## config.mk

```make
export PLATFORM = ihp-sg13g2
export DESIGN_NAME = attractor_sweep_ctrl
export DESIGN_NICKNAME = d
export VERILOG_FILES = /design/src/rtl/sweep_pkg.sv /design/src/rtl/step_timer.sv /design/src/rtl/attractor_sweep_ctrl.sv
export SDC_FILE = /design/constraint.sdc
export NUM_CORES = 1
export LEC_CHECK = 0
export ABC_AREA = 0
export BUFFER_PORTS_ARGS = -buffer_cell sg13g2_buf_1
export CAP_MARGIN = 0
export CORE_ASPECT_RATIO = 1.25
export CORE_MARGIN = 25
export CORE_UTILIZATION = 45
export DETAILED_ROUTE_END_ITERATION = 7
export PLACE_DENSITY = 0.8
export SYNTH_ARGS = -nofsm -noshare
export SYNTH_HDL_FRONTEND = slang
export SYNTH_SLANG_ARGS = --single-unit
```

## constraint.sdc

```tcl
create_clock -name clk -period 3.5 [get_ports clk]
set_input_delay 0.35 -clock clk [delete_from_list [all_inputs] [get_ports clk]]
set_output_delay 0.35 -clock clk [all_outputs]
set_load 0.05 [all_outputs]
```

## src/rtl/sweep_pkg.sv

```systemverilog
// rtl/sweep_pkg.sv - shared state, kind codes and default widths for the attractor sweep controller
package sweep_pkg;

   localparam int X_W_DEF       = 8;
   localparam int MAX_STEPS_DEF = 64;
   localparam int CLR_CYC_DEF   = 2;
   localparam int STEP_W        = 7;

   typedef enum logic [2:0] {
      IDLE,
      CLR,
      RUN,
      REPORT,
      DONE
   } sweep_state_t;

   localparam logic [1:0] KIND_FIX = 2'b00;
   localparam logic [1:0] KIND_CYC = 2'b01;
   localparam logic [1:0] KIND_TMO = 2'b10;

endpackage

```

## src/rtl/step_timer.sv

```systemverilog
// rtl/step_timer.sv - loadable saturating up-counter with terminal-count flag
module step_timer
#(
   parameter int W = 7
)
(
   input  logic         clk,
   input  logic         n_reset,
   input  logic         i_load,
   input  logic [W-1:0] i_load_val,
   input  logic         i_en,
   input  logic [W-1:0] i_term,
   output logic [W-1:0] o_count,
   output logic         o_term
);

   logic [W-1:0] r_count;

   always_ff @(posedge clk or negedge n_reset) begin
      if (!n_reset) begin
         r_count <= '0;
      end else if (i_load) begin
         r_count <= i_load_val;
      end else if (i_en && (r_count != {W{1'b1}})) begin
         r_count <= r_count + 1'b1;
      end
   end

   assign o_count = r_count;
   assign o_term  = (r_count == i_term);

endmodule

```

## src/rtl/attractor_sweep_ctrl.sv

```systemverilog
// rtl/attractor_sweep_ctrl.sv - sweeps every initial state through the network and reports each outcome
// Define ATTR_SNAPSHOT_EN to add rec_attr, the network state captured in the outcome cycle.
module attractor_sweep_ctrl
   import sweep_pkg::*;
#(
   parameter int X_W       = X_W_DEF,
   parameter int MAX_STEPS = MAX_STEPS_DEF,
   parameter int CLR_CYC   = CLR_CYC_DEF
)
(
   input  logic              clk,
   input  logic              n_reset,
   input  logic              start,
   input  logic              abort,
   input  logic [X_W-1:0]    first_x,
   input  logic [X_W-1:0]    last_x,
   input  logic              fix,
   input  logic              cycle,
   input  logic [X_W-1:0]    x_out,
   output logic [X_W-1:0]    x_in,
   output logic              net_n_reset,
   output logic              busy,
   output logic              done,
   output logic              rec_valid,
   input  logic              rec_ready,
   output logic [X_W-1:0]    rec_x,
   output logic [1:0]        rec_kind,
   output logic [STEP_W-1:0] rec_steps,
   output logic [X_W:0]      fix_cnt,
   output logic [X_W:0]      cyc_cnt,
   output logic [X_W:0]      tmo_cnt
`ifdef ATTR_SNAPSHOT_EN
   ,
   output logic [X_W-1:0]    rec_attr
`endif
);

   localparam logic [STEP_W-1:0] CLR_TERM = STEP_W'(CLR_CYC - 1);
   localparam logic [STEP_W-1:0] RUN_TERM = STEP_W'(MAX_STEPS - 1);

   sweep_state_t      r_state;
   sweep_state_t      w_next_state;
   logic [X_W-1:0]    r_x_in;
   logic [X_W-1:0]    r_last_x;
   logic              r_net_n_reset;
   logic              r_busy;
   logic              r_rec_valid;
   logic [X_W-1:0]    r_rec_x;
   logic [1:0]        r_rec_kind;
   logic [STEP_W-1:0] r_rec_steps;
   logic [X_W:0]      r_fix_cnt;
   logic [X_W:0]      r_cyc_cnt;
   logic [X_W:0]      r_tmo_cnt;

   logic              w_tmr_load;
   logic              w_tmr_en;
   logic              w_tmr_term;
   logic [STEP_W-1:0] w_tmr_term_val;
   logic [STEP_W-1:0] w_step;
   logic              w_outcome;
   logic              w_handshake;
   logic              w_last;
   logic [1:0]        w_kind;

   step_timer #(.W(STEP_W)) u_timer (
      .clk        (clk),
      .n_reset    (n_reset),
      .i_load     (w_tmr_load),
      .i_load_val ({STEP_W{1'b0}}),
      .i_en       (w_tmr_en),
      .i_term     (w_tmr_term_val),
      .o_count    (w_step),
      .o_term     (w_tmr_term)
   );

   // In RUN the terminal flag is the timeout; a detection in that same cycle still wins via w_kind.
   assign w_outcome   = fix || cycle || w_tmr_term;
   assign w_handshake = r_rec_valid && rec_ready;
   assign w_last      = (r_x_in == r_last_x);
   assign w_kind      = fix ? KIND_FIX : (cycle ? KIND_CYC : KIND_TMO);

   always_ff @(posedge clk or negedge n_reset) begin
      if (!n_reset) begin
         r_state <= IDLE;
      end else begin
         r_state <= w_next_state;
      end
   end

   always_comb begin
      w_next_state   = r_state;
      w_tmr_load     = 1'b0;
      w_tmr_en       = 1'b0;
      w_tmr_term_val = (r_state == RUN) ? RUN_TERM : CLR_TERM;
      if (abort) begin
         w_next_state = IDLE;
      end else begin
         case (r_state)
            IDLE: begin
               if (start) begin
                  w_next_state = CLR;
                  w_tmr_load   = 1'b1;
               end
            end
            CLR: begin
               w_tmr_en = 1'b1;
               if (w_tmr_term) begin
                  w_next_state = RUN;
                  w_tmr_load   = 1'b1;
               end
            end
            RUN: begin
               w_tmr_en = 1'b1;
               if (w_outcome) begin
                  w_next_state = REPORT;
               end
            end
            REPORT: begin
               if (w_handshake) begin
                  if (w_last) begin
                     w_next_state = DONE;
                  end else begin
                     w_next_state = CLR;
                     w_tmr_load   = 1'b1;
                  end
               end
            end
            DONE:    w_next_state = IDLE;
            default: w_next_state = IDLE;
         endcase
      end
   end

   always_ff @(posedge clk or negedge n_reset) begin
      if (!n_reset) begin
         r_x_in        <= '0;
         r_last_x      <= '0;
         r_net_n_reset <= 1'b0;
         r_busy        <= 1'b0;
         r_rec_valid   <= 1'b0;
         r_rec_x       <= '0;
         r_rec_kind    <= '0;
         r_rec_steps   <= '0;
         r_fix_cnt     <= '0;
         r_cyc_cnt     <= '0;
         r_tmo_cnt     <= '0;
      end else if (abort) begin
         r_rec_valid   <= 1'b0;
         r_net_n_reset <= 1'b0;
         r_busy        <= 1'b0;
      end else begin
         case (r_state)
            IDLE: begin
               if (start) begin
                  r_x_in    <= first_x;
                  r_last_x  <= last_x;
                  r_fix_cnt <= '0;
                  r_cyc_cnt <= '0;
                  r_tmo_cnt <= '0;
                  r_busy    <= 1'b1;
               end
            end
            CLR: begin
               if (w_tmr_term) begin
                  r_net_n_reset <= 1'b1;
               end
            end
            RUN: begin
               if (w_outcome) begin
                  r_rec_x       <= r_x_in;
                  r_rec_kind    <= w_kind;
                  r_rec_steps   <= w_step;
                  r_rec_valid   <= 1'b1;
                  r_net_n_reset <= 1'b0;
                  case (w_kind)
                     KIND_FIX: r_fix_cnt <= r_fix_cnt + 1'b1;
                     KIND_CYC: r_cyc_cnt <= r_cyc_cnt + 1'b1;
                     default:  r_tmo_cnt <= r_tmo_cnt + 1'b1;
                  endcase
               end
            end
            REPORT: begin
               if (w_handshake) begin
                  r_rec_valid <= 1'b0;
                  if (!w_last) begin
                     r_x_in <= r_x_in + 1'b1;
                  end
               end
            end
            DONE:    r_busy <= 1'b0;
            default: ;
         endcase
      end
   end

`ifdef ATTR_SNAPSHOT_EN
   logic [X_W-1:0] r_rec_attr;

   always_ff @(posedge clk or negedge n_reset) begin
      if (!n_reset) begin
         r_rec_attr <= '0;
      end else if (!abort && (r_state == RUN) && w_outcome) begin
         r_rec_attr <= x_out;
      end
   end

   assign rec_attr = r_rec_attr;
`else
   logic w_unused_x_out;
   assign w_unused_x_out = ^x_out;
`endif

   assign x_in        = r_x_in;
   assign net_n_reset = r_net_n_reset;
   assign busy        = r_busy;
   assign done        = (r_state == DONE);
   assign rec_valid   = r_rec_valid;
   assign rec_x       = r_rec_x;
   assign rec_kind    = r_rec_kind;
   assign rec_steps   = r_rec_steps;
   assign fix_cnt     = r_fix_cnt;
   assign cyc_cnt     = r_cyc_cnt;
   assign tmo_cnt     = r_tmo_cnt;

endmodule
```

Word level (Yosys, flattened, before mapping)
Cells that the tools add are included.
{"block": "op_classes", "n_addsub": 5, "n_eq_ne": 19, "muxes": 45, "bitwise_logic": 1, "reduce_logical": 24}
{"op": "9-bit 2-to-1 mux", "count": 7}
{"op": "9-bit one-hot mux with 2 select lines", "count": 3}
{"op": "9-bit by 1-bit adder with 9-bit output, second input constant", "count": 3}
{"op": "8-bit 2-to-1 mux", "count": 3}
{"op": "5-bit AND reduction", "count": 4}
{"op": "3-bit 2-to-1 mux", "count": 6}
{"op": "8-bit one-hot mux with 2 select lines", "count": 1}
{"op": "1-bit 2-to-1 mux", "count": 15}
{"op": "7-bit 2-to-1 mux", "count": 2}
{"op": "3-bit != test, second input constant", "count": 4}
{"op": "3-bit one-hot mux with 4 select lines", "count": 1}
{"op": "3-bit AND reduction", "count": 4}
{"op": "2-bit != test, second input constant", "count": 5}
{"op": "3-bit nonzero test", "count": 3}
{"op": "8-bit by 1-bit adder with 8-bit output, second input constant", "count": 1}
{"op": "8-bit equality test", "count": 1}
{"op": "7-bit by 1-bit adder with 7-bit output, second input constant", "count": 1}
{"op": "7-bit by 6-bit equality test with 1-bit output", "count": 1}
{"op": "7-bit != test, second input constant", "count": 1}
{"op": "3-bit by 2-bit equality test with 1-bit output, second input constant", "count": 2}
{"op": "6-bit 2-to-1 mux", "count": 1}
{"op": "1-bit one-hot mux with 2 select lines", "count": 3}
{"op": "2-bit nonzero test", "count": 3}
{"op": "2-bit 2-to-1 mux", "count": 2}
{"op": "other kinds (13)", "count": 17}
{"block": "word_totals", "ff_bits": 73, "in_bits": 31, "out_inout_bits": 56}

Depth between registers and ports, before layout
Gate-level depths: netlist of run 1.
{"block": "depth", "word_depth": 7, "depth_mapped": 9}

Hierarchy
A second synthesis of run 1 with hierarchy kept.
{"block": "unflattened", "cells_unflattened": 400, "area_unflattened_um2": 7045.2}
{"mod": "attractor_sweep_ctrl", "n_inst": 1, "cells_per_inst": 337, "area_each_um2": 6134.4, "seq_area_each_um2": 3233.3}
{"mod": "step_timer", "n_inst": 1, "cells_per_inst": 63, "area_each_um2": 910.8, "seq_area_each_um2": 342.9}

Worst setup path before layout of run 1
Ideal clock, no wire load.
{"block": "synth_path", "path_type": "flip-flop to flip-flop", "from": "register r_x_in[3], in the netlist x_in[3]", "to": "register u_timer.r_count[1], in the netlist u_timer.o_count[1]", "setup_ns": 0.128, "t_arrival_ns": 1.220, "required_time_ns": 3.372, "setup_slack_ns": 2.152, "path_stages_with_launch": 7, "path_buffers": 0, "period_less_slack_ns": 1.348, "cell_sequence": "dfrbpq_1 -> xor2_1 -> nor4_2 -> nand2_1 -> o21ai_1 -> o21ai_1 -> nor3_2"}
{"block": "synth_via", "elab_chain_cells": 6, "elab_cells_between_ends": 7, "cone_classes": "1 x eq/ne; 5 x mux; 1 x reduce/logical"}
{"element": "start: declaration", "line": "attractor_sweep_ctrl.sv:43", "text": "logic [X_W-1:0] r_x_in;"}
{"element": "start signal: assignment", "line": "attractor_sweep_ctrl.sv:155", "text": "r_x_in <= first_x;"}
{"element": "start signal: assignment", "line": "attractor_sweep_ctrl.sv:186", "text": "r_x_in <= r_x_in + 1'b1;"}
{"element": "8-bit equality test (*)", "line": "attractor_sweep_ctrl.sv:79", "text": "assign w_last = (r_x_in == r_last_x);"}
{"element": "1-bit 2-to-1 mux (*)", "line": "attractor_sweep_ctrl.sv:120", "text": "if (w_last) begin"}
{"element": "1-bit 2-to-1 mux (*)", "line": "attractor_sweep_ctrl.sv:119", "text": "if (w_handshake) begin"}
{"element": "1-bit one-hot mux with 3 select lines (*)", "line": "attractor_sweep_ctrl.sv:98", "text": "case (r_state)"}
{"element": "1-bit 2-to-1 mux (*)", "line": "attractor_sweep_ctrl.sv:95", "text": "if (abort) begin"}
{"element": "7-bit 2-to-1 mux or 2-bit nonzero test (tied branches)"}
{"element": "end signal: assignment", "line": "step_timer.sv:23", "text": "r_count <= i_load_val;"}
{"element": "end signal: assignment", "line": "step_timer.sv:25", "text": "r_count <= r_count + 1'b1;"}
{"element": "end: declaration", "line": "step_timer.sv:17", "text": "logic [W-1:0] r_count;"}
Every way passes the cells marked *; elsewhere a longest branch is shown, timed or not.
A chain may end at the register's enable or synchronous reset.

Final worst setup path of run 1
{"block": "layout_path", "from": "register r_state[1]", "to": "register r_x_in[1], in the netlist x_in[1]"}
{"block": "layout_via", "elab_chain_cells": 3, "elab_cells_between_ends": 8, "cone_classes": "4 x eq/ne; 1 x mux; 3 x reduce/logical"}
{"element": "start: declaration", "line": "attractor_sweep_ctrl.sv:41", "text": "sweep_state_t r_state;"}
{"element": "start signal: assignment", "line": "attractor_sweep_ctrl.sv:86", "text": "r_state <= w_next_state;"}
{"element": "3-bit by 2-bit equality test with 1-bit output or 3-bit zero test (tied branches)", "line": "attractor_sweep_ctrl.sv:152", "text": "case (r_state)"}
{"element": "2-bit != test (no source line) or 2-bit nonzero test (tied branches)"}
{"element": "5-bit AND reduction (no source line)"}
Parallel ways exist; a longest one is shown, timed or not.

==> parameters.txt, run 1 <==
Parameter                              Value

Timing
  Shortest period the worst path allows ... 1710 ps
  Setup repair after global routing missed its margin ... false
  Worst slew pin tran ... 543 ps
  Max-slew violations ... 0
  Final Hold Viols ... 0
  Final worst path period share ... 48.8%
  Hold Worst Slack ... 200 ps
  Final sum of negative setup slack ... 0 ps
  Top achievable clock speed ... 585 MHz
  Worst rel slew slack ... 78.3%
  Final setup fails ... 0
  Worst Clk Skew ... 8.04 ps
  Max-fanout violation count ... 1

Routing
  DRC violations left ... 0
  Drt initial violations ... 218
  WL per Instance ... 26.9 um
  Post-detailed-route via-to-cell ratio ... 6.40
  Count of vias placed by the detailed router ... 3214
  Total Wirelength ... 13500 um
  Count of antenna-violating nets left after detailed routing ... 0
  First-pass DRT Iterations ... 4

Logic synthesis
  Netlist area before placement ... 0.00675 mm^2
  Fraction of synthesized cell area taken by the top area cell type ... 53.0%
  Combinational family with the most area after synthesis ... simple AND/OR/NAND/NOR gates
  Count of mapped cells out of synthesis ... 389
  Post-synth top cells ... 73 x dfrbpq_1, 64 x o21ai_1, 31 x a21oi_1, 31 x nor2_1, 30 x nand2_1
  Library cell with the largest summed area after synthesis ... dfrbpq_1
  Most area-consuming cells after synthesis ... dfrbpq_1 53%, o21ai_1 8.6%, mux2_1 5.6%, a21oi_1 4.2%, nor2_1 3.3%
  Synthesis Warnings ... 1
  Dominant cell by count in the synthesized netlist ... dfrbpq_1
  Share of the yosys chip area belonging to registers ... 53.0%
  Average cell area after synthesis ... 17.3 um^2
  Number of register bits inferred by synthesis ... 73
  Area share of and/or/nand/nor cells after synthesis ... 20.4%
  Multiplexer share of the synthesized area ... 5.65%
  Number of unique standard cell types used by synthesis ... 35
  Post-Syn Nets ... 420
  Synthesized-area fraction occupied by xor and xnor cells ... 2.80%
  Share of the synthesized area in compound gates (AO/OA/AOI/OAI) ... 14.8%
  Predominant post-synthesis flop cell ... dfrbpq_1

Power and ir drop
  PnR Total Power ... 2740 uW
  Share of total power in combinational logic ... 24.8%
  Power share of the clock group ... 20.8%
  P_int ... 1950 uW
  NetSw ... 790 uW
  Lkg Pwr ... 0.456 uW
  Sequential fraction of design power ... 54.4%
  Power per Cell Area ... 352 mW/mm^2
  Peak supply drop ... 2.75 mV
  Switching fraction of total power ... 28.8%

GRT
  Number of antenna violations at the first check in global routing ... 0
  Wire length of the first global-routing pass ... 21300 um
  Overflow after GRT ... 0
  Maximum number of pins on one net before global-route repair ... 17
  Vias in the first global route ... 3215
  Global-route usage over all layers ... 6.40%

Floorplanning
  Height of the die ... 187 um
  Number of tap cells inserted ... 0
  Overall die width ... 160 um
  Number of rows created at floorplan ... 35
  Die Footprint ... 0.0298 mm^2
  Core Area ... 0.0144 mm^2
  Number of primary I/O pins ... 87
  Initial standard-cell utilization of the core ... 46.8%

Critical path
  Nature of the critical path startpoint ... flip-flop
  Capturing element type of the critical path ... flip-flop
  Worst-case reg-to-reg path depth ... 8
  Required time worst endpoint ... 3700 ps
  Critical path's most frequent cell ... buf_1
  Endpoint of the worst-slack reg-to-reg timing path ... x_in[1]$_DFFE_PN0P_
  R2r setup slk ... 1790 ps
  Startpoint-to-endpoint class of the critical path ... reg2reg
  Launching point of the worst reg2reg path ... r_state[1]$_DFFE_PN0P_
  Critical path cell sequence ... buf_1 > nand3b_1 > or2_1 > a21oi_2 > buf_1 > buf_1 > a21oi_1 > a21oi_1
  Slowest cell on crit path ... nand3b_1
  Worst-path fanout max ... 8
  CP arrival ... 1910 ps
  Crit-path max cell delay ... 320 ps

Status
  Violated checks ... max-fanout violations
  Run status ... complete, but fails checks

Clock network
  Number of levels in the clock H-tree ... 4
  Clock sinks ... 73
  Clk Latency, worst-skew pair ... 340 ps
  # resized after CTS ... 0
  Post-CTS repair timing setup buffer count ... 0
  Clock root buffer master ... buf_4
  Num CTS Buffers ... 17
  Clock tree from TritonCTS ... done
  Worst-path clk slew ... 30 ps
  Clk buf depth ... 2
  Hold-fix buffers, CTS ... 0

Finish
  Share of cells above drive strength 1 ... 5.98%
  Antenna fix cells ... 0
  Fill cells ... 801
  Net count reported at finish ... 528
  Post-synthesis to final-layout area growth ... 15.5%

Min path
  Endpoint, Worst Hold ... r_last_x[6]$_DFFE_PN0P_
  Worst Hold Launch ... last_x[6]
  Min-delay worst type ... in2reg
  Hold Path Depth ... 2

Job
  MaxCap Viol Count ... 0

Placement
  Number of buffers inserted by port buffering ... 78
  Detailed Place HPWL ... 10600 um
  GP Congestion ... 0.562
## logic make-up (layout without fill, tap and decap cells)
| kind of cell | count (synthesis) | in the layout |
|---|---|---|
| AOI/OAI and AO/OA | 106 | 106 |
| buffers and inverters | 30 | 143 |
| and+or+nand+nor | 146 | 146 |
| muxes | 21 | 21 |
| DFF | 73 | 73 |
| xor gates and xnor gates | 13 | 13 |
## worst max-delay path by stage
| stage | start | to | slack, ps | depth (start not counted) |
|---|---|---|---|---|
| after floorplan | x_in[3]$_DFFE_PN0P_ | u_timer.o_count[1]$_DFFE_PN0P_ | 2150 | 6 |
| after global placement | fix | rec_steps[4]$_DFFE_PN0P_ | 1820 | 5 |
| after detailed placement | fix | rec_x[1]$_DFFE_PN0P_ | 1760 | 5 |
| after CTS | r_state[0]$_DFFE_PN0P_ | rec_x[1]$_DFFE_PN0P_ | 1810 | 7 |
| after global routing | r_state[1]$_DFFE_PN0P_ | x_in[3]$_DFFE_PN0P_ | 1610 | 8 |
| final | r_state[1]$_DFFE_PN0P_ | x_in[1]$_DFFE_PN0P_ | 1790 | 8 |
## worst max-delay path, delay by kind of cell, from the launching register on
kind,cells,cell delay [ps]
buf+inv,3,550
simple gates,2,510
compound gates,3,260
flops,1,260
## state kept, by name, summed over array words and instances (netlist names)
name and flops:
busy 1, cyc_cnt 9, fix_cnt 9, net_n_reset 1
r_last_x 8, r_state 3, rec_kind 2, rec_steps 7
rec_valid 1, rec_x 8, tmo_cnt 9, u_timer.o_count 7
x_in 8
## power groups by stage
stage | clock network, uW | logic [uW] | registers [uW]
after floorplan | 0 | 344 | 1660
after global placement | 0 | 669 | 1490
after detailed placement | 0 | 685 | 1500
after CTS | 588 | 684 | 1490
after global routing | 620 | 739 | 1510
final | 570 | 681 | 1490
## per-layer routing
| layer | global-route usage, % | wire length, um | vias to the layer above |
|---|---|---|---|
| Metal1 | - | - | 1656 |
| Metal3 | 10.1 | 6210 | 77 |
| Metal5 | 0 | 0 | - |
| Metal2 | 16.2 | 6920 | 1481 |
| Metal4 | 0 | 397 | 0 |
## layout by cell type (no fill, tap or decap)
| cell | netlist | layout |
|---|---|---|
| nor3_1 | 6 | 6 |
| nand3b_1 | 5 | 5 |
| nor4_2 | 4 | 4 |
| buf_4 | 1 | 1 |
| inv_1 | 11 | 18 |
| dfrbpq_1 | 73 | 73 |
| a221oi_1 | 1 | 1 |
| or4_1 | 1 | 1 |
| nor2b_2 | 1 | 1 |
| and3_2 | 3 | 3 |
| or2_1 | 7 | 7 |
| nor3_2 | 3 | 3 |
| nand3_1 | 18 | 18 |
| a21oi_2 | 1 | 1 |
| buf_1 | 12 | 108 |
| buf_8 | 1 | 16 |
| nor2_1 | 31 | 31 |
| a21o_1 | 4 | 4 |
| o21ai_1 | 64 | 64 |
| or3_1 | 1 | 1 |
| mux2_1 | 21 | 21 |
| xnor2_1 | 1 | 1 |
| nor4_1 | 1 | 1 |
| a21oi_1 | 31 | 31 |
| nor2_2 | 1 | 1 |
| nand2b_1 | 9 | 9 |
| a22oi_1 | 5 | 5 |
| and4_1 | 5 | 5 |
| and3_1 | 1 | 1 |
| and2_1 | 8 | 8 |
| nand2_1 | 30 | 30 |
| nand4_1 | 7 | 7 |
| xor2_1 | 12 | 12 |
| nor2b_1 | 4 | 4 |
## layout make-up
type / instances / area, um^2 / area share, %
sequential: 73 / 3580 / 45.9
clock buffer: 17 / 392 / 5.03
timing repair buffer: 108 / 784 / 10.1
clock inverter: 7 / 38.1 / 0.489
multi-input combinational: 286 / 2940 / 37.8
inverter: 11 / 59.9 / 0.769
## per-stage QoR
step | util, % | cells | worst slack [ps] | area (um^2)
6_report | 54.0 | 502 | 1790 | 7790
5_1_grt | 54.0 | 502 | 1610 | 7790
4_1_cts | 54.0 | 502 | 1810 | 7790
3_5_place_dp | 51.1 | 478 | 1760 | 7360
3_3_place_gp | 51.1 | 478 | 1820 | 7360
2_1_floorplan | - | 389 | 2150 | 6750
(Power assumes the default switching activity.)
==> run 2, diff against run 1 <==
==> constraint.sdc (replaced) <==
create_clock -name clk -period 1.62 [get_ports clk]
set_input_delay 0.162 -clock clk [delete_from_list [all_inputs] [get_ports clk]]
set_output_delay 0.162 -clock clk [all_outputs]
set_load 0.05 [all_outputs]
==> run 2 against run 1 <==
Compared with the run above:
- the run still ends with max-fanout violations unresolved
- clock power increased by 120%
- combinational power increased by 120%
- sequential power increased by 110%
- utilization increased by 1.4 points
- die area unchanged
- non-clock buffer count increased by 19
- sequential cell count unchanged
- largest power group unchanged
- cell area increased by 2.7%
- clock skew decreased by 2.2 ps
- global-route usage about the same
- highest routed layer unchanged
- worst hold slack got worse by 180 ps
- cell count increased by 3.8%
==> parameters.txt, run 2 (synthesis gave the netlist of run 1 again) <==
Parameter                              Value

Power and ir drop
  Power share of the clock group ... 20.7% (about the same)
  Power per Cell Area ... 746 mW/mm^2 (+110%)
  P_int ... 4240 uW (+120%)
  NetSw ... 1720 uW (+120%)
  Peak supply drop ... 6.22 mV (+130%)
  Lkg Pwr ... 0.441 uW (-3.1%)
  Share of total power in combinational logic ... 25.6% (+0.8 points)
  Switching fraction of total power ... 28.8% (about the same)
  Sequential fraction of design power ... 53.7% (-0.7 points)

Finish
  Most frequent cells in the layout ... 117 x buf_1, 73 x dfrbpq_1, 64 x o21ai_1, 31 x nor2_1, 31 x a21oi_1
  Net count reported at finish ... 547 (+3.6%)
  Fill cells ... 798 (-0.37%)
  Area used by sequential logic in the layout ... 0.00358 mm^2 (unchanged)
  Post-synthesis to final-layout area growth ... 18.5%
  Area used by multi-input combinational logic ... 0.00294 mm^2 (unchanged)
  Core utilization of the finished layout ... 55.5% (+1.4 points)
  Antenna fix cells ... 0 (unchanged)
  Most common cell after layout, fill and taps aside ... buf_1
  Share of cells above drive strength 1 ... 6.72% (+0.74 points)

Clock network
  Clock sinks ... 73 (unchanged)
  Clk Latency, worst-skew pair ... 330 ps (about the same)
  Hold-fix buffers, CTS ... 0 (unchanged)
  Clock root buffer master ... buf_4
  Num CTS Buffers ... 17 (unchanged)
  Worst-path clk slew ... 30 ps (about the same)
  Post-CTS repair timing setup buffer count ... 0 (unchanged)
  Number of levels in the clock H-tree ... 4 (unchanged)
  Clk buf depth ... 2 (unchanged)
  Clock tree from TritonCTS ... done
  # resized after CTS ... 0 (unchanged)

Timing
  Worst Clk Skew ... 5.80 ps (-2.25 ps)
  Max-slew violations ... 0 (unchanged)
  Shortest period the worst path allows ... 1430 ps (-277 ps)
  Final worst path period share ... 88.3% (+40 points)
  Final sum of negative setup slack ... 0 ps (unchanged)
  Worst slew pin tran ... 366 ps (-178 ps)
  Final setup fails ... 0 (unchanged)
  Max-fanout violation count ... 1 (unchanged)
  Final Hold Viols ... 0 (unchanged)
  Setup repair after global routing missed its margin ... false
  Top achievable clock speed ... 699 MHz (+19%)
  Worst rel slew slack ... 85.4% (+7.1 points)

GRT
  Overflow after GRT ... 0 (unchanged)
  Vias in the first global route ... 3324 (+3.4%)
  Global-route usage over all layers ... 6.38% (-0.013 points)
  Number of antenna violations at the first check in global routing ... 0 (unchanged)
  Wire length of the first global-routing pass ... 21700 um (+1.6%)
  Maximum number of pins on one net before global-route repair ... 17 (unchanged)

Critical path
  Capturing element type of the critical path ... flip-flop
  Required time worst endpoint ... 1820 ps (-1880 ps)
  Nature of the critical path startpoint ... flip-flop
  Worst-path fanout max ... 7 (-1)
  Critical path cell sequence ... buf_1 > nand2b_1 > a21oi_1 > and4_1 > nand3_1 > xor2_1 > nor2_1
  CP arrival ... 1630 ps (-280 ps)
  Buf/Inv on CP ... 1 (-2)
  Largest delay contributor family on the critical path ... simple AND/OR/NAND/NOR gates
  Startpoint-to-endpoint class of the critical path ... reg2reg
  Crit-path max cell delay ... 300 ps (-20 ps)
  Slowest cell on crit path ... and4_1

Floorplanning
  Number of tap cells inserted ... 0 (unchanged)
  Number of rows created at floorplan ... 35 (unchanged)
  Die Footprint ... 0.0298 mm^2 (unchanged)
  Initial standard-cell utilization of the core ... 46.8% (unchanged)
  Overall die width ... 160 um (unchanged)
  Core Area ... 0.0144 mm^2 (unchanged)
  Height of the die ... 187 um (unchanged)
  Number of primary I/O pins ... 87 (unchanged)

Placement
  Detailed Place HPWL ... 10800 um (+1.3%)
  GP Congestion ... 0.543 (-3.4%)
  Number of buffers inserted by port buffering ... 78 (unchanged)

Job
  MaxCap Viol Count ... 0 (unchanged)

Routing
  Count of vias placed by the detailed router ... 3271 (+1.8%)
  WL per Instance ... 26.2 um (-2.8%)
  Post-detailed-route via-to-cell ratio ... 6.28 (-1.9%)
  Total Wirelength ... 13600 um (+0.89%)
  First-pass DRT Iterations ... 4 (unchanged)
  Drt initial violations ... 234 (+7.3%)
  DRC violations left ... 0 (unchanged)
  Count of antenna-violating nets left after detailed routing ... 0 (unchanged)

Status
  Violated checks ... max-fanout violations
  Run status ... complete, but fails checks

Min path
  Min-delay worst type ... in2reg
run 2: changes by cell type in the layout (fill, tap and decap cells not counted), sizes merged:
| cell | before | now |
|---|---|---|
| dlygate4sd3 | 0 | 5 |
| buf | 125 | 139 |
run 2: per-stage QoR:
stage                     std cells  total power (uW)  worst slack, ps  cell area (um^2)  hold WS [ps]
final                           521              5960              189              8000          19.5
after global routing            521              6250             34.5              8000         0.640
after CTS                       516              6000              186              7920          5.49
after detailed placement        492              4760              196              7490           278
after global placement          492              4700              226              7490           272
after floorplan                 389              4330              272              6750           259
run 2: layout make-up:
type                            instances  area share [%]
Inverter                               11           0.749
Clock buffer                           17            4.90
Timing Repair Buffer                  127            12.4
Clock inverter                          7           0.476
Sequential cell                        73            44.7
Multi-Input combinational cell        286            36.8
run 2: path summary, 6_finish.rpt:
check | startpoint | end | slack (ps) | cells past startpoint
worst min-delay path | last_x[7] | r_last_x[7]$_DFFE_PN0P_ | 20 | 2
worst max register to register | r_state[0]$_DFFE_PN0P_ | u_timer.o_count[5]$_DFFE_PN0P_ | 190 | 7
worst min register to register | rec_kind[1]$_DFFE_PN0P_ | rec_kind[1]$_DFFE_PN0P_ | 290 | 2
worst max-delay path | r_state[0]$_DFFE_PN0P_ | u_timer.o_count[5]$_DFFE_PN0P_ | 190 | 7
max in group asynchronous | n_reset | rec_steps[2]$_DFFE_PN0P_ | 1060 | 3
min in group asynchronous | n_reset | tmo_cnt[2]$_DFFE_PN0P_ | 190 | 1
run 2: power by group through the flow:
| stage | Combinational, uW | Sequential [uW] | Clock (uW) |
|---|---|---|---|
| 2_1_floorplan | 743 | 3590 | 0 |
| 3_3_place_gp | 1490 | 3220 | 0 |
| 3_5_place_dp | 1520 | 3230 | 0 |
| 4_1_cts | 1530 | 3210 | 1260 |
| 5_1_grt | 1660 | 3250 | 1330 |
| 6_report | 1520 | 3200 | 1230 |
run 2: per-layer routing:
| layer | part of all wire (%) | global-route usage (%) | wire length (um) | vias up |
|---|---|---|---|---|
| Metal1 | - | - | - | 1682 |
| Metal3 | 45 | 9.91 | 6120 | 108 |
| Metal5 | 0 | 0 | 0 | - |
| Metal4 | 3.8 | 0.0308 | 517 | 0 |
| Metal2 | 51 | 16.4 | 7000 | 1481 |
==> run 3, diff against run 2 <==
--- a/config.mk
+++ b/config.mk
@@ -12,7 +12,9 @@
 export CORE_MARGIN = 25
 export CORE_UTILIZATION = 45
 export DETAILED_ROUTE_END_ITERATION = 7
-export PLACE_DENSITY = 0.8
+export GPL_TIMING_DRIVEN = 0
+export PLACE_DENSITY = 0.79
 export SYNTH_ARGS = -nofsm -noshare
 export SYNTH_HDL_FRONTEND = slang
+export SYNTH_HIERARCHICAL = 1
 export SYNTH_SLANG_ARGS = --single-unit
==> run 3 against run 2 <==
Compared with the run above:
- the run ends with max-fanout violations, negative setup slack unresolved
- highest routed layer unchanged
- cell count grew 11%
- wire length grew 20%
- critical path type unchanged
- global-route usage grew 0.70 points
- cell area grew 12%
- synthesized area grew 4.4%
- utilization grew 3.8 points
- first-iteration DRC count shrank 33%
- largest cell class unchanged
- largest power group unchanged
==> parameters.txt, run 3 <==
Parameter                              Value

Status
  Run status ... complete, but fails checks
  Violated checks ... max-fanout violations, negative setup slack

Finish
  Count of non-filler cells in the finished layout ... 577 (+11%)
  Net count reported at finish ... 603 (+10%)
  Share of cells above drive strength 1 ... 11.8% (+5.1 points)
  Fill cells ... 782 (-2.0%)
  Antenna fix cells ... 0 (unchanged)
  Area used by sequential logic in the layout ... 0.00358 mm^2 (about the same)
  Area used by multi-input combinational logic ... 0.00322 mm^2 (+9.4%)
  Core utilization of the finished layout ... 59.3% (+3.8 points)
  Most common cell after layout, fill and taps aside ... buf_1
  Post-synthesis to final-layout area growth ... 27.6%
  Most frequent cells in the layout ... 129 x buf_1, 72 x dfrbpq_1, 36 x nor2_1, 28 x mux2_1, 26 x nand3_1

GRT
  Vias in the first global route ... 3423 (+3.0%)
  Global-route usage over all layers ... 7.08% (+0.70 points)
  Number of antenna violations at the first check in global routing ... 0 (unchanged)
  Maximum number of pins on one net before global-route repair ... 17 (unchanged)
  Overflow after GRT ... 0 (unchanged)
  Wire length of the first global-routing pass ... 24300 um (+12%)

Critical path
  Required time worst endpoint ... 1830 ps (about the same)
  Nature of the critical path startpoint ... flip-flop
  CP arrival ... 2020 ps (+390 ps)
  Worst-path fanout max ... 6 (-1)
  Startpoint-to-endpoint class of the critical path ... reg2reg
  Capturing element type of the critical path ... flip-flop

Power and ir drop
  Share of total power in combinational logic ... 33.6% (+8.0 points)
  P_int ... 4980 uW (+17%)
  Peak supply drop ... 6.59 mV (+5.9%)
  Switching fraction of total power ... 32.3% (+3.5 points)
  Power share of the clock group ... 17.1% (-3.6 points)
  NetSw ... 2380 uW (+38%)
  Sequential fraction of design power ... 49.3% (-4.4 points)
  PnR Total Power ... 7360 uW (+23%)
  Lkg Pwr ... 0.445 uW (+0.73%)
  Power per Cell Area ... 819 mW/mm^2 (+9.9%)

Logic synthesis
  Synthesized-area fraction occupied by xor and xnor cells ... 5.97% (+3.2 points)
  Predominant post-synthesis flop cell ... dfrbpq_1
  Area share of and/or/nand/nor cells after synthesis ... 23.2% (+2.8 points)
  Dominant cell by count in the synthesized netlist ... dfrbpq_1
  Netlist area before placement ... 0.00705 mm^2 (+4.4%)
  Multiplexer share of the synthesized area ... 7.21% (+1.6 points)
  Count of mapped cells out of synthesis ... 400 (+2.8%)
  Average cell area after synthesis ... 17.6 um^2 (+1.5%)
  Fraction of synthesized cell area taken by the top area cell type ... 50.8% (-2.2 points)
  Share of the yosys chip area belonging to registers ... 50.8% (-2.2 points)
  Most area-consuming cells after synthesis ... dfrbpq_1 51%, mux2_1 7.2%, nor2_1 4.0%, nand3_1 3.3%, nand4_1 3.2%
  Synthesis Warnings ... 4 (+3)
  Post-synth top cells ... 73 x dfrbpq_1, 39 x nor2_1, 28 x mux2_1
  Number of unique standard cell types used by synthesis ... 35 (unchanged)
  Share of the synthesized area in compound gates (AO/OA/AOI/OAI) ... 8.34% (-6.4 points)
  Number of register bits inferred by synthesis ... 73 (unchanged)
  Combinational family with the most area after synthesis ... simple AND/OR/NAND/NOR gates
  Library cell with the largest summed area after synthesis ... dfrbpq_1

Routing
  Count of vias placed by the detailed router ... 3542 (+8.3%)
  Total Wirelength ... 16400 um (+20%)
  DRC violations left ... 0 (unchanged)
  First-pass DRT Iterations ... 4 (unchanged)
  Count of antenna-violating nets left after detailed routing ... 0 (unchanged)
  WL per Instance ... 28.4 um (+8.5%)
  Metal3 WL ... 6770 um (+11%)
  Metal2 layer wirelength in the final routing ... 8980 um (+28%)
  Metal4 routed WL ... 635 um (+23%)
  Post-detailed-route via-to-cell ratio ... 6.14 (-2.2%)
  Drt initial violations ... 156 (-33%)

Placement
  Number of buffers inserted by port buffering ... 78 (unchanged)
  GP Congestion ... 0.514 (-5.4%)
  Pre-CTS worst setup slack ... -1060 ps (-1250 ps)
  Instance count after placement with tap cells included ... 513 (+4.3%)
  Detailed Place HPWL ... 12100 um (+13%)

Floorplanning
  Number of tap cells inserted ... 0 (unchanged)
  Number of primary I/O pins ... 87 (unchanged)
  Number of rows created at floorplan ... 36 (+2.9%)
  Initial standard-cell utilization of the core ... 46.5% (-0.32 points)
  Core Area ... 0.0152 mm^2 (+5.1%)
  Overall die width ... 162 um (+1.5%)
  Die Footprint ... 0.0307 mm^2 (+3.1%)
  Height of the die ... 190 um (+1.6%)

Timing
  Final Hold Viols ... 0 (unchanged)
  Setup repair after global routing missed its margin ... true
  Final sum of negative setup slack ... -4560 ps (-4560 ps)
  Worst rel slew slack ... 86.5% (+1.1 points)
  Worst slew pin tran ... 339 ps (-26.6 ps)
  Final worst path period share ... 112% (+23 points)
  Top achievable clock speed ... 552 MHz (-21%)
  Shortest period the worst path allows ... 1810 ps (+379 ps)
  Max-fanout violation count ... 1 (unchanged)
  Crit path setup slack, layout ... -190 ps (-379 ps)
  Final setup fails ... 35 (+35)
  Max-slew violations ... 0 (unchanged)
  Worst Clk Skew ... 4.56 ps (-1.23 ps)

Job
  MaxCap Viol Count ... 0 (unchanged)

Clock network
  Clock tree from TritonCTS ... done
  Clock root buffer master ... buf_4
  Number of levels in the clock H-tree ... 4 (unchanged)
  Clk buf depth ... 2 (unchanged)
  Clock sinks ... 73 (unchanged)
  Clk Latency, worst-skew pair ... 330 ps (about the same)
  Num CTS Buffers ... 17 (unchanged)
  Worst-path clk slew ... 30 ps (about the same)

Min path
  Min-delay worst type ... in2reg
[run 3: worst paths after layout]
kind                                         startpoint                 endpoint  slack (ps)  depth (start not counted)
worst max-delay path             r_state[0]$_DFFE_PN0P_   r_state[0]$_DFFE_PN0P_        -190                         15
min in group asynchronous                       n_reset   tmo_cnt[0]$_DFFE_PN0P_         180                          2
worst min register to register  rec_kind[1]$_DFFE_PN0P_  rec_kind[1]$_DFFE_PN0P_         290                          2
max in group asynchronous                       n_reset   r_state[0]$_DFFE_PN0P_         740                          5
worst max register to register   r_state[0]$_DFFE_PN0P_   r_state[0]$_DFFE_PN0P_        -190                         15
worst min-delay path                          last_x[4]  r_last_x[4]$_DFFE_PN0P_          20                          2
[run 3: what timing repair did]
action	CTS	global route
setup buffers	29	8
resized for setup	36	13
setup endpoints to repair	46	56
pin swaps	15	14
hold buffers	2	5
hold endpoints to repair	2	5
[run 3: layout make-up]
cell class,instances,area share [%]
multi-input cells,289,35.8
clock inverters,7,0.424
tie cells,9,0.727
clock buffers,17,4.36
plain buffers,19,2.52
repair buffers,146,15.2
inverters,17,1.17
flip-flops and latches,73,39.8
[run 3: layer usage]
metal / up-vias / share of wire [%] / GRT usage (%)
Metal4: 0 / 3.9 / 0.0730
Metal3: 125 / 41 / 10.3
Metal1: 1803 / - / -
Metal5: - / 0 / 0
Metal2: 1614 / 55 / 18.9
[run 3: logic make-up after synthesis]
logic type	after synthesis
multiplexers	28
flip-flops	73
buffers and inverters	36
AND/OR/NAND/NOR	174
XOR/XNOR	29
other	2
AO/OA/AOI/OAI	58
[run 3: power by group through the flow]
| stage | logic [uW] | clock network [uW] | registers, uW |
|---|---|---|---|
| 2_1_floorplan | 1040 | 0 | 4150 |
| 6_report | 2470 | 1250 | 3630 |
| 3_3_place_gp | 2070 | 0 | 3650 |
| 3_5_place_dp | 2200 | 0 | 3640 |
| 4_1_cts | 2450 | 1270 | 3630 |
| 5_1_grt | 2650 | 1350 | 3700 |
[run 3: critical path: stages, from the launching register on]
cell and delay [ps]:
dfrbpq_2 190, buf_8 80, buf_16 70, nor2_2 70, nand2_2 80, inv_4 50, xnor2_1 90, nand4_1 150
nor4_2 170, buf_2 120, buf_1 90, buf_8 80, nor3_1 40, a22oi_1 170, nand2_2 110, mux2_1 150
[run 3: stage by stage]
step | cell area [um^2] | hold slack (ps)
after floorplan | 7130 | 244
after global placement | 7690 | 273
after detailed placement | 7900 | 279
after CTS | 8820 | 6.54
after global routing | 8990 | 3.08
final | 8990 | 23.2
